<file path="src/rtl/paddle_ctrl.sv">
// paddle_ctrl: turns one player's quadrature rotary encoder into a 32-row paddle bitmap.
// An optional auto mode moves the paddle toward the ball row, one row every AUTO_DIV cycles.
//
// Ports:
//   clk     in   system clock
//   reset   in   synchronous reset, active-high
//   enc_a   in   encoder phase A (asynchronous)
//   enc_b   in   encoder phase B (asynchronous)
//   auto    in   1 = computer-controlled paddle
//   ball_y  in   current ball row (0..31), used in auto mode only
//   pos     out  top row of the paddle, 0..32-PADDLE_LEN
//   paddle  out  bit i set iff pos <= i < pos+PADDLE_LEN (registered from pos)
module paddle_ctrl #(
    parameter int unsigned PADDLE_LEN = 5,
    parameter int unsigned STEPS      = 4,
    parameter int unsigned AUTO_DIV   = 64,
    parameter bit          INVERT     = 1'b0
) (
    input  logic        clk,
    input  logic        reset,
    input  logic        enc_a,
    input  logic        enc_b,
    input  logic        auto,
    input  logic [4:0]  ball_y,
    output logic [4:0]  pos,
    output logic [31:0] paddle
);

    localparam int unsigned         MaxPos  = 32 - PADDLE_LEN;
    localparam logic [4:0]          MaxPosL = 5'(MaxPos);
    localparam logic [4:0]          RstPos  = 5'(MaxPos / 2);
    localparam int unsigned         DivW    = (AUTO_DIV > 1) ? $clog2(AUTO_DIV) : 1;
    localparam logic [DivW-1:0]     DivLast = DivW'(AUTO_DIV - 1);
    localparam logic [4:0]          StepsP  = 5'(STEPS);
    localparam logic [4:0]          StepsN  = 5'(-int'(STEPS));

    // Position along the 00->01->11->10 cycle, so a legal move is a +/-1 difference mod 4.
    function automatic logic [1:0] gray_idx(input logic [1:0] s);
        return {s[1], s[1] ^ s[0]};
    endfunction

    function automatic logic [31:0] mask(input logic [4:0] p);
        logic [31:0] m;
        m = '0;
        for (int i = 0; i < 32; i++) begin
            m[i] = (i >= int'(p)) && (i < int'(p) + int'(PADDLE_LEN));
        end
        return m;
    endfunction

    logic [1:0]      a_q, b_q;
    logic [1:0]      prev_q;
    logic            up_q, dn_q, up_d, dn_d;
    logic [3:0]      acc_q, acc_d;
    logic [DivW-1:0] div_q, div_d;
    logic [4:0]      pos_q, pos_d;
    logic [31:0]     paddle_q;

    logic [1:0]        s;
    logic [1:0]        diff;
    logic [4:0]        sum;
    logic signed [5:0] tgt_raw;
    logic [4:0]        tgt;

    assign s = {a_q[1], b_q[1]};

    // Decode is registered so a step reaches acc/pos three edges after the input is sampled.
    always_comb begin
        diff = gray_idx(s) - gray_idx(prev_q);
        up_d = INVERT ? (diff == 2'd3) : (diff == 2'd1);
        dn_d = INVERT ? (diff == 2'd1) : (diff == 2'd3);
    end

    always_comb begin
        acc_d   = acc_q;
        pos_d   = pos_q;
        div_d   = div_q;
        sum     = {acc_q[3], acc_q} + {4'b0, up_q} - {4'b0, dn_q};
        tgt_raw = signed'({1'b0, ball_y}) - signed'(6'(PADDLE_LEN / 2));
        if (tgt_raw < 6'sd0) begin
            tgt = 5'd0;
        end else if (tgt_raw > signed'(6'(MaxPos))) begin
            tgt = MaxPosL;
        end else begin
            tgt = tgt_raw[4:0];
        end

        if (auto) begin
            acc_d = 4'd0;
            if (div_q == DivLast) begin
                div_d = '0;
                if (pos_q < tgt) begin
                    pos_d = pos_q + 5'd1;
                end else if (pos_q > tgt) begin
                    pos_d = pos_q - 5'd1;
                end
            end else begin
                div_d = div_q + DivW'(1);
            end
        end else begin
            div_d = '0;
            if (sum == StepsP) begin
                acc_d = 4'd0;
                if (pos_q != MaxPosL) begin
                    pos_d = pos_q + 5'd1;
                end
            end else if (sum == StepsN) begin
                acc_d = 4'd0;
                if (pos_q != 5'd0) begin
                    pos_d = pos_q - 5'd1;
                end
            end else begin
                acc_d = sum[3:0];
            end
        end
    end

    always_ff @(posedge clk) begin
        if (reset) begin
            a_q      <= 2'b0;
            b_q      <= 2'b0;
            prev_q   <= 2'b0;
            up_q     <= 1'b0;
            dn_q     <= 1'b0;
            acc_q    <= 4'd0;
            div_q    <= '0;
            pos_q    <= RstPos;
            paddle_q <= mask(RstPos);
        end else begin
            a_q      <= {a_q[0], enc_a};
            b_q      <= {b_q[0], enc_b};
            prev_q   <= s;
            up_q     <= up_d;
            dn_q     <= dn_d;
            acc_q    <= acc_d;
            div_q    <= div_d;
            pos_q    <= pos_d;
            paddle_q <= mask(pos_q);
        end
    end

    assign pos    = pos_q;
    assign paddle = paddle_q;

endmodule
</file>
<file path="config.mk">
export PLATFORM = asap7
export DESIGN_NAME = paddle_ctrl
export DESIGN_NICKNAME = d
export VERILOG_FILES = /design/src/rtl/paddle_ctrl.sv
export SDC_FILE = /design/constraint.sdc
export NUM_CORES = 1
export LEC_CHECK = 0
export ABC_AREA = 0
export BUFFER_PORTS_ARGS = -buffer_cell BUFx2_ASAP7_75t_R
export CORE_MARGIN = 2
export CORE_UTILIZATION = 45
export CORNER = TC
export DETAILED_ROUTE_END_ITERATION = 12
export GPL_ROUTABILITY_DRIVEN = 0
export PLACE_DENSITY_LB_ADDON = 0.12
export SETUP_SLACK_MARGIN = 10.0
export SLEW_MARGIN = 20
export SYNTH_ARGS = -nofsm -noshare
export SYNTH_HDL_FRONTEND = slang
export SYNTH_SLANG_ARGS = --single-unit
</file>
<file path="constraint.sdc">
# times in ps, capacitances in fF
create_clock -name clk -period 445 [get_ports clk]
set_input_delay 89 -clock clk [delete_from_list [all_inputs] [get_ports clk]]
set_output_delay 89 -clock clk [all_outputs]
set_load 5 [all_outputs]
</file>
## Word-level counts from Yosys, hierarchy flattened

Index checks and enable logic that the tools add are counted.
Widths: inputs -> output; s select.

- Add/subtract/negate cells: 8
- Magnitude comparators: 67
- Equal/unequal tests: 9
- Mux-type cells: 10
- Bitwise logic cells: 3
- Reductions and logical operators: 37

Operators by type and width:

| cell | number |
|---|---|
| $lt 6x32->1 const A | 15 |
| $lt 5x32->1 const A | 8 |
| $lt 4x32->1 const A | 4 |
| $ge 5x5->1 const A | 15 |
| $lt 3x32->1 const A | 2 |
| $mux 5 | 10 |
| $ge 4x5->1 const A | 8 |
| $lt 1x32->1 const A | 1 |
| $lt 2x32->1 const A | 1 |
| $logic_and 1x1->1 | 31 |
| $ge 3x5->1 const A | 4 |
| $ge 1x5->1 const A | 2 |
| $ge 2x5->1 const A | 2 |
| $add 5x3->6 const B | 1 |
| $add 6x1->6 const B | 1 |
| $eq 6x6->1 const B | 1 |
| $gt 6x6->1 const B | 1 |
| $lt 5x6->1 const A | 1 |
| $lt 6x1->1 const B | 1 |
| $reduce_bool 3->1 | 2 |
| $sub 5x2->6 const B | 1 |
| $add 4x2->5 | 1 |
| $add 5x1->5 const B | 1 |
| $eq 5x3->1 const B | 1 |
| other kinds (18) | 19 |

- Register bits after elaboration: 55
- Input port bits: 10
- Output and inout bits: 37
- Word-level logic and storage cells: 143

## Depth between registers and ports, before layout

Gate-level depths: netlist of the first run.

- Depth in word-level cells: 9
- Mapped depth: 11
- Mapped depth without buffers: 11

## Least setup slack after synthesis of the first run

Ideal clock, no wire load.

- Kind: reg2reg
- Start point: register acc_q[0]
- End point: register pos_q[2] (netlist: pos[2])
- Library setup time: 21.2 ps
- Data arrival time: 376.8 ps
- Required time: 423.8 ps
- Path slack: 47.1 ps
- Stages on the path, launching flop included: 12
- Path buffers: 0
- Period minus slack after synthesis: 397.9 ps
- Path through: DFFHQNx1 -> XNOR2x2 -> OR2x2 -> FAx1 -> XOR2x2 -> XNOR2x2 -> AND5x1 -> AND3x1 -> AO221x1 -> AND4x1 -> NOR3x1 -> OAI21x1

- Longest elaborated chain between the ends: 5
- Elaborated cells on any way between the ends: 10
- Classes of those cells: 2 x add/sub; 3 x eq/ne; 2 x mux; 3 x reduce/logical

RTL lines:

| what | RTL line | text |
|---|---|---|
| start, declared | 54 | `logic [3:0] acc_q, acc_d;` |
| start signal, assigned | 125 | `acc_q <= 4'd0;` |
| start signal, assigned | 135 | `acc_q <= acc_d;` |
| $add 4x2->5 * | 78 | `sum = {acc_q[3], acc_q} + {4'b0, up_q} - {4'b0, dn_q};` |
| $sub 5x1->5 * | 78 |  |
| $eq 5x3->1 or $eq 5x5->1 (tied branches) | 102, 107 |  |
| $ne 3x2->1 (no source line), or another cell as far along | -- |  |
| $reduce_and 5->1 (no source line) or $mux 5 (tied branches) | -- |  |
| end signal, assigned | 127 | `pos_q <= RstPos;` |
| end signal, assigned | 137 | `pos_q <= pos_d;` |
| end, declared | 56 | `logic [4:0] pos_q, pos_d;` |

Mark *: on every way between the ends. The rest lies on a longest branch, timed or not.
A chain may end at the register's enable or synchronous reset.

## Final worst setup path of the first run

- Start point: register acc_q[0]
- End point: register pos_q[1] (netlist: pos[1])

The elaborated chain is that of the path after synthesis.

==> flow_summary.yaml, run 1 <==
run_status:
  status: "complete, no violations"
clocking:
  cts_hold_buf: 0
  cts_tree: "done"
  cts_repair_resize_count: 0
  cts.root.buffer_cell: "BUFx2_ASAP7_75t_R"
  htree_levels: 2
  cts_post_setup_buffers_inserted: 0
  ctsLongestPathBuffers: 2
  worst_skew_pair.late_latency_ps: 60
  tritoncts.num_buffers: 5
  clk_pin_slew_worst_paths_ps: 51
  cts.sink_count: 55
yosys:
  synthCells: 298
  syn-cell-area_um2: 37.8
  ys.flop_type: "DFFHQNx1_ASAP7_75t_R"
  yosysWarningCount: 1
  synth.lib_cells_used.distinct: 32
  register_bit_count_reported_by_yosys: 55
  synth_top_cell_by_area: "DFFHQNx1_ASAP7_75t_R"
  syn_nets: 309
  synth_top_cells_by_area: "DFFHQNx1_ASAP7_75t_R (42%), AND2x2_ASAP7_75t_R (7.2%), AND3x1_ASAP7_75t_R (6.0%)"
  synth_sequential_area_ratio_pct: 42.4
  ys_async_rst_share_pct: 0
  synth_largest_type_area_fraction_pct: 42.4
  post_synth.cell_area_avg_um2: 0.127
pwr:
  peakVddDrop_mv: 1.44
  power_density_mw_per_mm2: 6160
  p_leak_nw: 40.2
final_layout:
  layout_commonest_cell: "DFFHQNx1_ASAP7_75t_R"
  layout-area-overhead-vs-synth_pct: 12.9
  diodes: 0
  finish.net_count: 350
  final_layout_size_suffix_gt1_share_pct: 36.2
  mostFrequentLayoutCells: "DFFHQNx1_ASAP7_75t_R (55), BUFx2_ASAP7_75t_R (52), INVx1_ASAP7_75t_R (50)"
route:
  drt_pass1_iterations: 4
  via_count: 2370
  final_antenna_net_count: 0
  avgRoutedWirePerCell_um: 1.64
  post_drt_via_cell_ratio: 5.84
  drc_errors_left: 0
  drt_iter0_markers: 51
  routed_wirelength_um: 667
hold_path:
  hold_path.startpoint: "enc_b"
  holdCritPathClass: "in2reg"
  min_path_cells: 2
worst_setup_path:
  worst-r2r-cell-count: 11
  critical_path_depth: 11
  cp_top_family: "XOR/XNOR gates"
  crit_path_start: "acc_q[0]"
  timing.setup.critical_path_class: "reg2reg"
  endpoint_class_of_the_critical_path: "register"
  cp_max_delay_cell: "DFFHQNx1_ASAP7_75t_R"
  worst_r2r_startpoint: "acc_q[0]"
  critPathLaunchType: "register"
  biggest_cell_delay_along_the_critical_path_ps: 72
  required_ps: 493
  arrival_ps: 467
  cp_cell_sequence: "XNOR2x2 -> OR2x2 -> FAx1 -> XOR2x2 -> XNOR2x2 -> NAND3x1 -> NOR2x1 -> AOI221x1 -> XNOR2x2 -> OAI21x1 -> AND3x2"
  cp_num_buf_inv: 0
  cpMostUsedCell: "XNOR2x2_ASAP7_75t_R"
  path_max_fanout: 5
sta:
  worstMarginPinSlew_ps: 106
  final.min_clock_period_ps: 419
  worst_slew_margin_rel_pct: 67.0
  final_worst_slack_ps: 26.0
  timing.final.crit_share_pct: 94.1
  hold_viol: 0
  final_max_slew_viol_count: 0
  finalSetupTns_ps: 0
  fmax_ghz: 2.39
  skew_ps: 6.16
  rsz0062_at_grt: "false"
  finalSetupViolCount: 0
global_routing:
  grt_usage_pct: 4.68
  grt_first_pass_wirelength_mm: 1.08
  first_global_vias: 2189
  globalRouteOverflowTotal: 0
  grt_start_max_net_pins: 17
floorplan:
  die-area_um2: 173
  core_region_area_um2: 80.8
  ioPinCount: 47
  dieHeight_um: 13.2
  rows: 33
  initial_standard_cell_utilization_of_the_core_pct: 46.8
  dieWidth_um: 13.2
placement:
  dp_worst_setup_slack_ps: 32.7
  detailedPlacementHpwl_um: 517
  port-buffer-count: 46
run:
  maxCapViolCount: 0
==> layer usage <==
layer  part of all wire, %  wire length (µm)  global-route usage (%)
M7                       0                 0                       0
M6                       0                 0                       0
M5                     2.4                16                    1.43
M4                     9.4                63                    2.27
M3                      44               294                    8.58
M2                      44               293                    10.6
==> Yosys cell counts (5+ instances only) <==
master,n
AND2x2_ASAP7_75t_R,31
AND3x1_ASAP7_75t_R,26
AO21x1_ASAP7_75t_R,17
BUFx2_ASAP7_75t_R,13
DFFHQNx1_ASAP7_75t_R,55
INVx1_ASAP7_75t_R,50
NAND2x1_ASAP7_75t_R,12
NOR2x1_ASAP7_75t_R,14
OA211x2_ASAP7_75t_R,6
OA21x2_ASAP7_75t_R,9
OAI21x1_ASAP7_75t_R,5
OR3x1_ASAP7_75t_R,8
XNOR2x2_ASAP7_75t_R,8
==> sequential cells by signal, indices dropped and copies added (netlist names) <==
signal and flops:
a_q 2, acc_q 4, b_q 2, div_q 6, dn_q 1, paddle 32
pos 5, prev_q 2, up_q 1
==> per-stage QoR <==
step	hold WS (ps)	power, W	cells	cell area, µm²	utilization [%]
floorplan	48.9	0.000197	298	37.8	-
global placement	49.0	0.000203	398	42.0	52.0
detailed placement	49.4	0.000203	398	42.0	52.0
CTS	37.3	0.000264	406	42.7	52.8
global route	32.9	0.000270	406	42.7	52.8
finish	38.0	0.000263	406	42.7	52.8
==> final timing paths <==
kind,end,slack (ps)
worst max register to register,pos[1],26
worst min register to register,a_q[1],48
worst min-delay path,b_q[0],38
worst max-delay path,pos[1],26
==> final cells by class <==
class	instances	area, µm²
flip-flops and latches	55	16.0
repair buffers	51	3.79
well taps	66	1.92
fillers	456	38.2
inverters	50	2.19
multi-input cells	176	18.1
clock inverters	1	0.102
clock buffers	7	0.554
==> logic make-up (layout without fill, tap and decap cells) <==
group	Yosys count	count (layout)	synth area share (%)
AO/OA/AOI/OAI	49	49	14.1
XOR/XNOR	11	11	4.67
adder cells (fa/ha/maj)	1	1	0.540
buffers and inverters	67	109	9.76
flip-flops	55	55	42.4
AND/OR/NAND/NOR	115	115	28.5
==> report_power, final <==
| part | internal, W | switching [W] | leakage [nW] |
|---|---|---|---|
| logic | 0.0000190 | 0.0000240 | 27.5 |
| registers | 0.000150 | 0.00000279 | 12.0 |
| clock network | 0.0000194 | 0.0000471 | 0.674 |
| total | 0.000189 | 0.0000739 | 40.2 |
(Power assumes the default switching activity.)
==> run 2, diff against run 1 <==
--- a/config.mk
+++ b/config.mk
@@ -7,7 +7,7 @@
 export LEC_CHECK = 0
 export ABC_AREA = 0
 export BUFFER_PORTS_ARGS = -buffer_cell BUFx2_ASAP7_75t_R
-export CORE_MARGIN = 2
+export CORE_MARGIN = 1
 export CORE_UTILIZATION = 45
 export CORNER = TC
 export DETAILED_ROUTE_END_ITERATION = 12
==> run 2 against run 1 <==
First-iteration DRC count rose by 61%; clock-buffer cell count fell by 2; register-to-register slack hardly changed; non-clock buffer count unchanged; sequential share of layout area decreased by 0.23 points; critical path type unchanged; total power increased by 0.98%; setup slack worse by 1.2 ps; highest routed layer unchanged; sequential power hardly changed; hold slack lost 2.4 ps.
==> flow_summary.yaml, run 2 (synthesized netlist as in run 1, its figures left out) <==
clocking:
  cts.sink_count: 55
  cts_repair_resize_count: 0
  cts_hold_buf: 0
  tritoncts.num_buffers: 5
  cts.root.buffer_cell: "BUFx2_ASAP7_75t_R"
  cts_post_setup_buffers_inserted: 0
  ctsLongestPathBuffers: 2
  htree_levels: 2
  clk_pin_slew_worst_paths_ps: 58
  worst_skew_pair.late_latency_ps: 63
  cts_tree: "done"
route:
  via_count: 2373
  drt_pass1_iterations: 4
  detail_route.wirelength.m2_um: 248
  avgRoutedWirePerCell_um: 1.51
  final_antenna_net_count: 0
  drt_iter0_markers: 82
  routed_wirelength_um: 612
  m4_wirelength_um: 51
  drc_errors_left: 0
  wl_m3_um: 296
  post_drt_via_cell_ratio: 5.84
sta:
  timing.final.crit_share_pct: 94.4
  finalSetupTns_ps: 0
  worst_slew_margin_rel_pct: 60.2
  final.min_clock_period_ps: 420
  skew_ps: 8.53
  rsz0062_at_grt: "false"
  worstMarginPinSlew_ps: 127
  final_max_slew_viol_count: 0
  fmax_ghz: 2.38
  hold_ws_ps: 35.6
  hold_viol: 0
  finalSetupViolCount: 0
placement:
  placed_cell_area_um2: 42.0
  port-buffer-count: 46
  detailedPlacementHpwl_um: 463
global_routing:
  globalRouteOverflowTotal: 0
  grt_usage_pct: 6.16
  first_global_vias: 2191
  grt_first_pass_wirelength_um: 995
  grt_start_max_net_pins: 20
worst_setup_path:
  arrival_ps: 469
  required_ps: 494
  path_max_fanout: 5
  endpoint_class_of_the_critical_path: "register"
  timing.setup.critical_path_class: "reg2reg"
  critPathLaunchType: "register"
final_layout:
  final_core_util_pct: 52.8
  stdcell_area_um2: 42.9
  diodes: 0
  layout-area-overhead-vs-synth_pct: 13.6
  finish.net_count: 350
  layout_commonest_cell: "DFFHQNx1_ASAP7_75t_R"
  largest_reg_flops: 32
  final_layout_size_suffix_gt1_share_pct: 36.2
  fillCellCount: 451
  mostFrequentLayoutCells: "DFFHQNx1_ASAP7_75t_R (55), BUFx2_ASAP7_75t_R (51), INVx1_ASAP7_75t_R (50)"
floorplan:
  dieWidth_um: 11.2
  ioPinCount: 47
  initial_standard_cell_utilization_of_the_core_pct: 46.5
  rows: 33
  core_region_area_um2: 81.3
  die-area_um2: 125
  dieHeight_um: 11.2
run_status:
  status: "complete, no violations"
pwr:
  total_power_w: 0.000265
  power_density_mw_per_mm2: 6180
  p_leak_nw: 40.3
  peakVddDrop_mv: 1.53
run:
  maxCapViolCount: 0
hold_path:
  holdCritPathClass: "in2reg"
==> run 2: changes by cell type in the layout (fill, tap and decap cells not counted), sizes merged <==
cell | previous run | this run
CKINVDC | 0 | 1
BUF | 58 | 56
INV | 51 | 52
==> run 2: report_power, final <==
group,total (W),switching [W],internal [W]
sequential,0.000153,0.00000291,0.000150
clock,0.0000690,0.0000519,0.0000171
combinational,0.0000428,0.0000239,0.0000190
total,0.000265,0.0000787,0.000186
==> run 2: worst paths after layout <==
| kind | start | end | slack, ps | cells past startpoint |
|---|---|---|---|---|
| max | dn_q | pos[1] | 25 | 11 |
| min | enc_b | b_q[0] | 36 | 2 |
| max reg2reg | dn_q | pos[1] | 25 | 11 |
| min reg2reg | a_q[1] | prev_q[1] | 47 | 1 |
==> run 2: area by class of cell <==
type                            instances  area (µm²)  area share (%)
Inverter                               50        2.19            5.10
Tap cell                               66        1.92            4.48
Sequential cell                        55        16.0            37.4
Clock inverter                          3       0.554            1.29
Timing Repair Buffer                   51        3.79            8.83
Clock buffer                            5       0.365           0.849
Multi-Input combinational cell        176        18.1            42.1
==> run 2: critical path: stages (launching register included) <==
cell	delay, ps
DFFHQNx1_ASAP7_75t_R	72
XNOR2x2_ASAP7_75t_R	42
OR2x2_ASAP7_75t_R	25
FAx1_ASAP7_75t_R	23
XOR2x2_ASAP7_75t_R	29
XNOR2x2_ASAP7_75t_R	39
NAND3x1_ASAP7_75t_R	30
NOR2x1_ASAP7_75t_R	20
AOI221x1_ASAP7_75t_R	37
XNOR2x2_ASAP7_75t_R	46
OAI21x1_ASAP7_75t_R	12
AND3x2_ASAP7_75t_R	30
==> run 2: per-layer routing <==
metal	global-route usage, %	share of wire (%)
M7	0	0
M6	0	0
M5	1.69	2.6
M4	2.21	8.3
M3	12.6	48
M2	13.5	41
==> run 2: stage by stage <==
stage                     setup WS, ps  std cells
after floorplan                   47.1        298
after global placement            38.2        398
after detailed placement          33.0        398
after CTS                         26.4        406
after global routing              10.6        406
final                             24.8        406
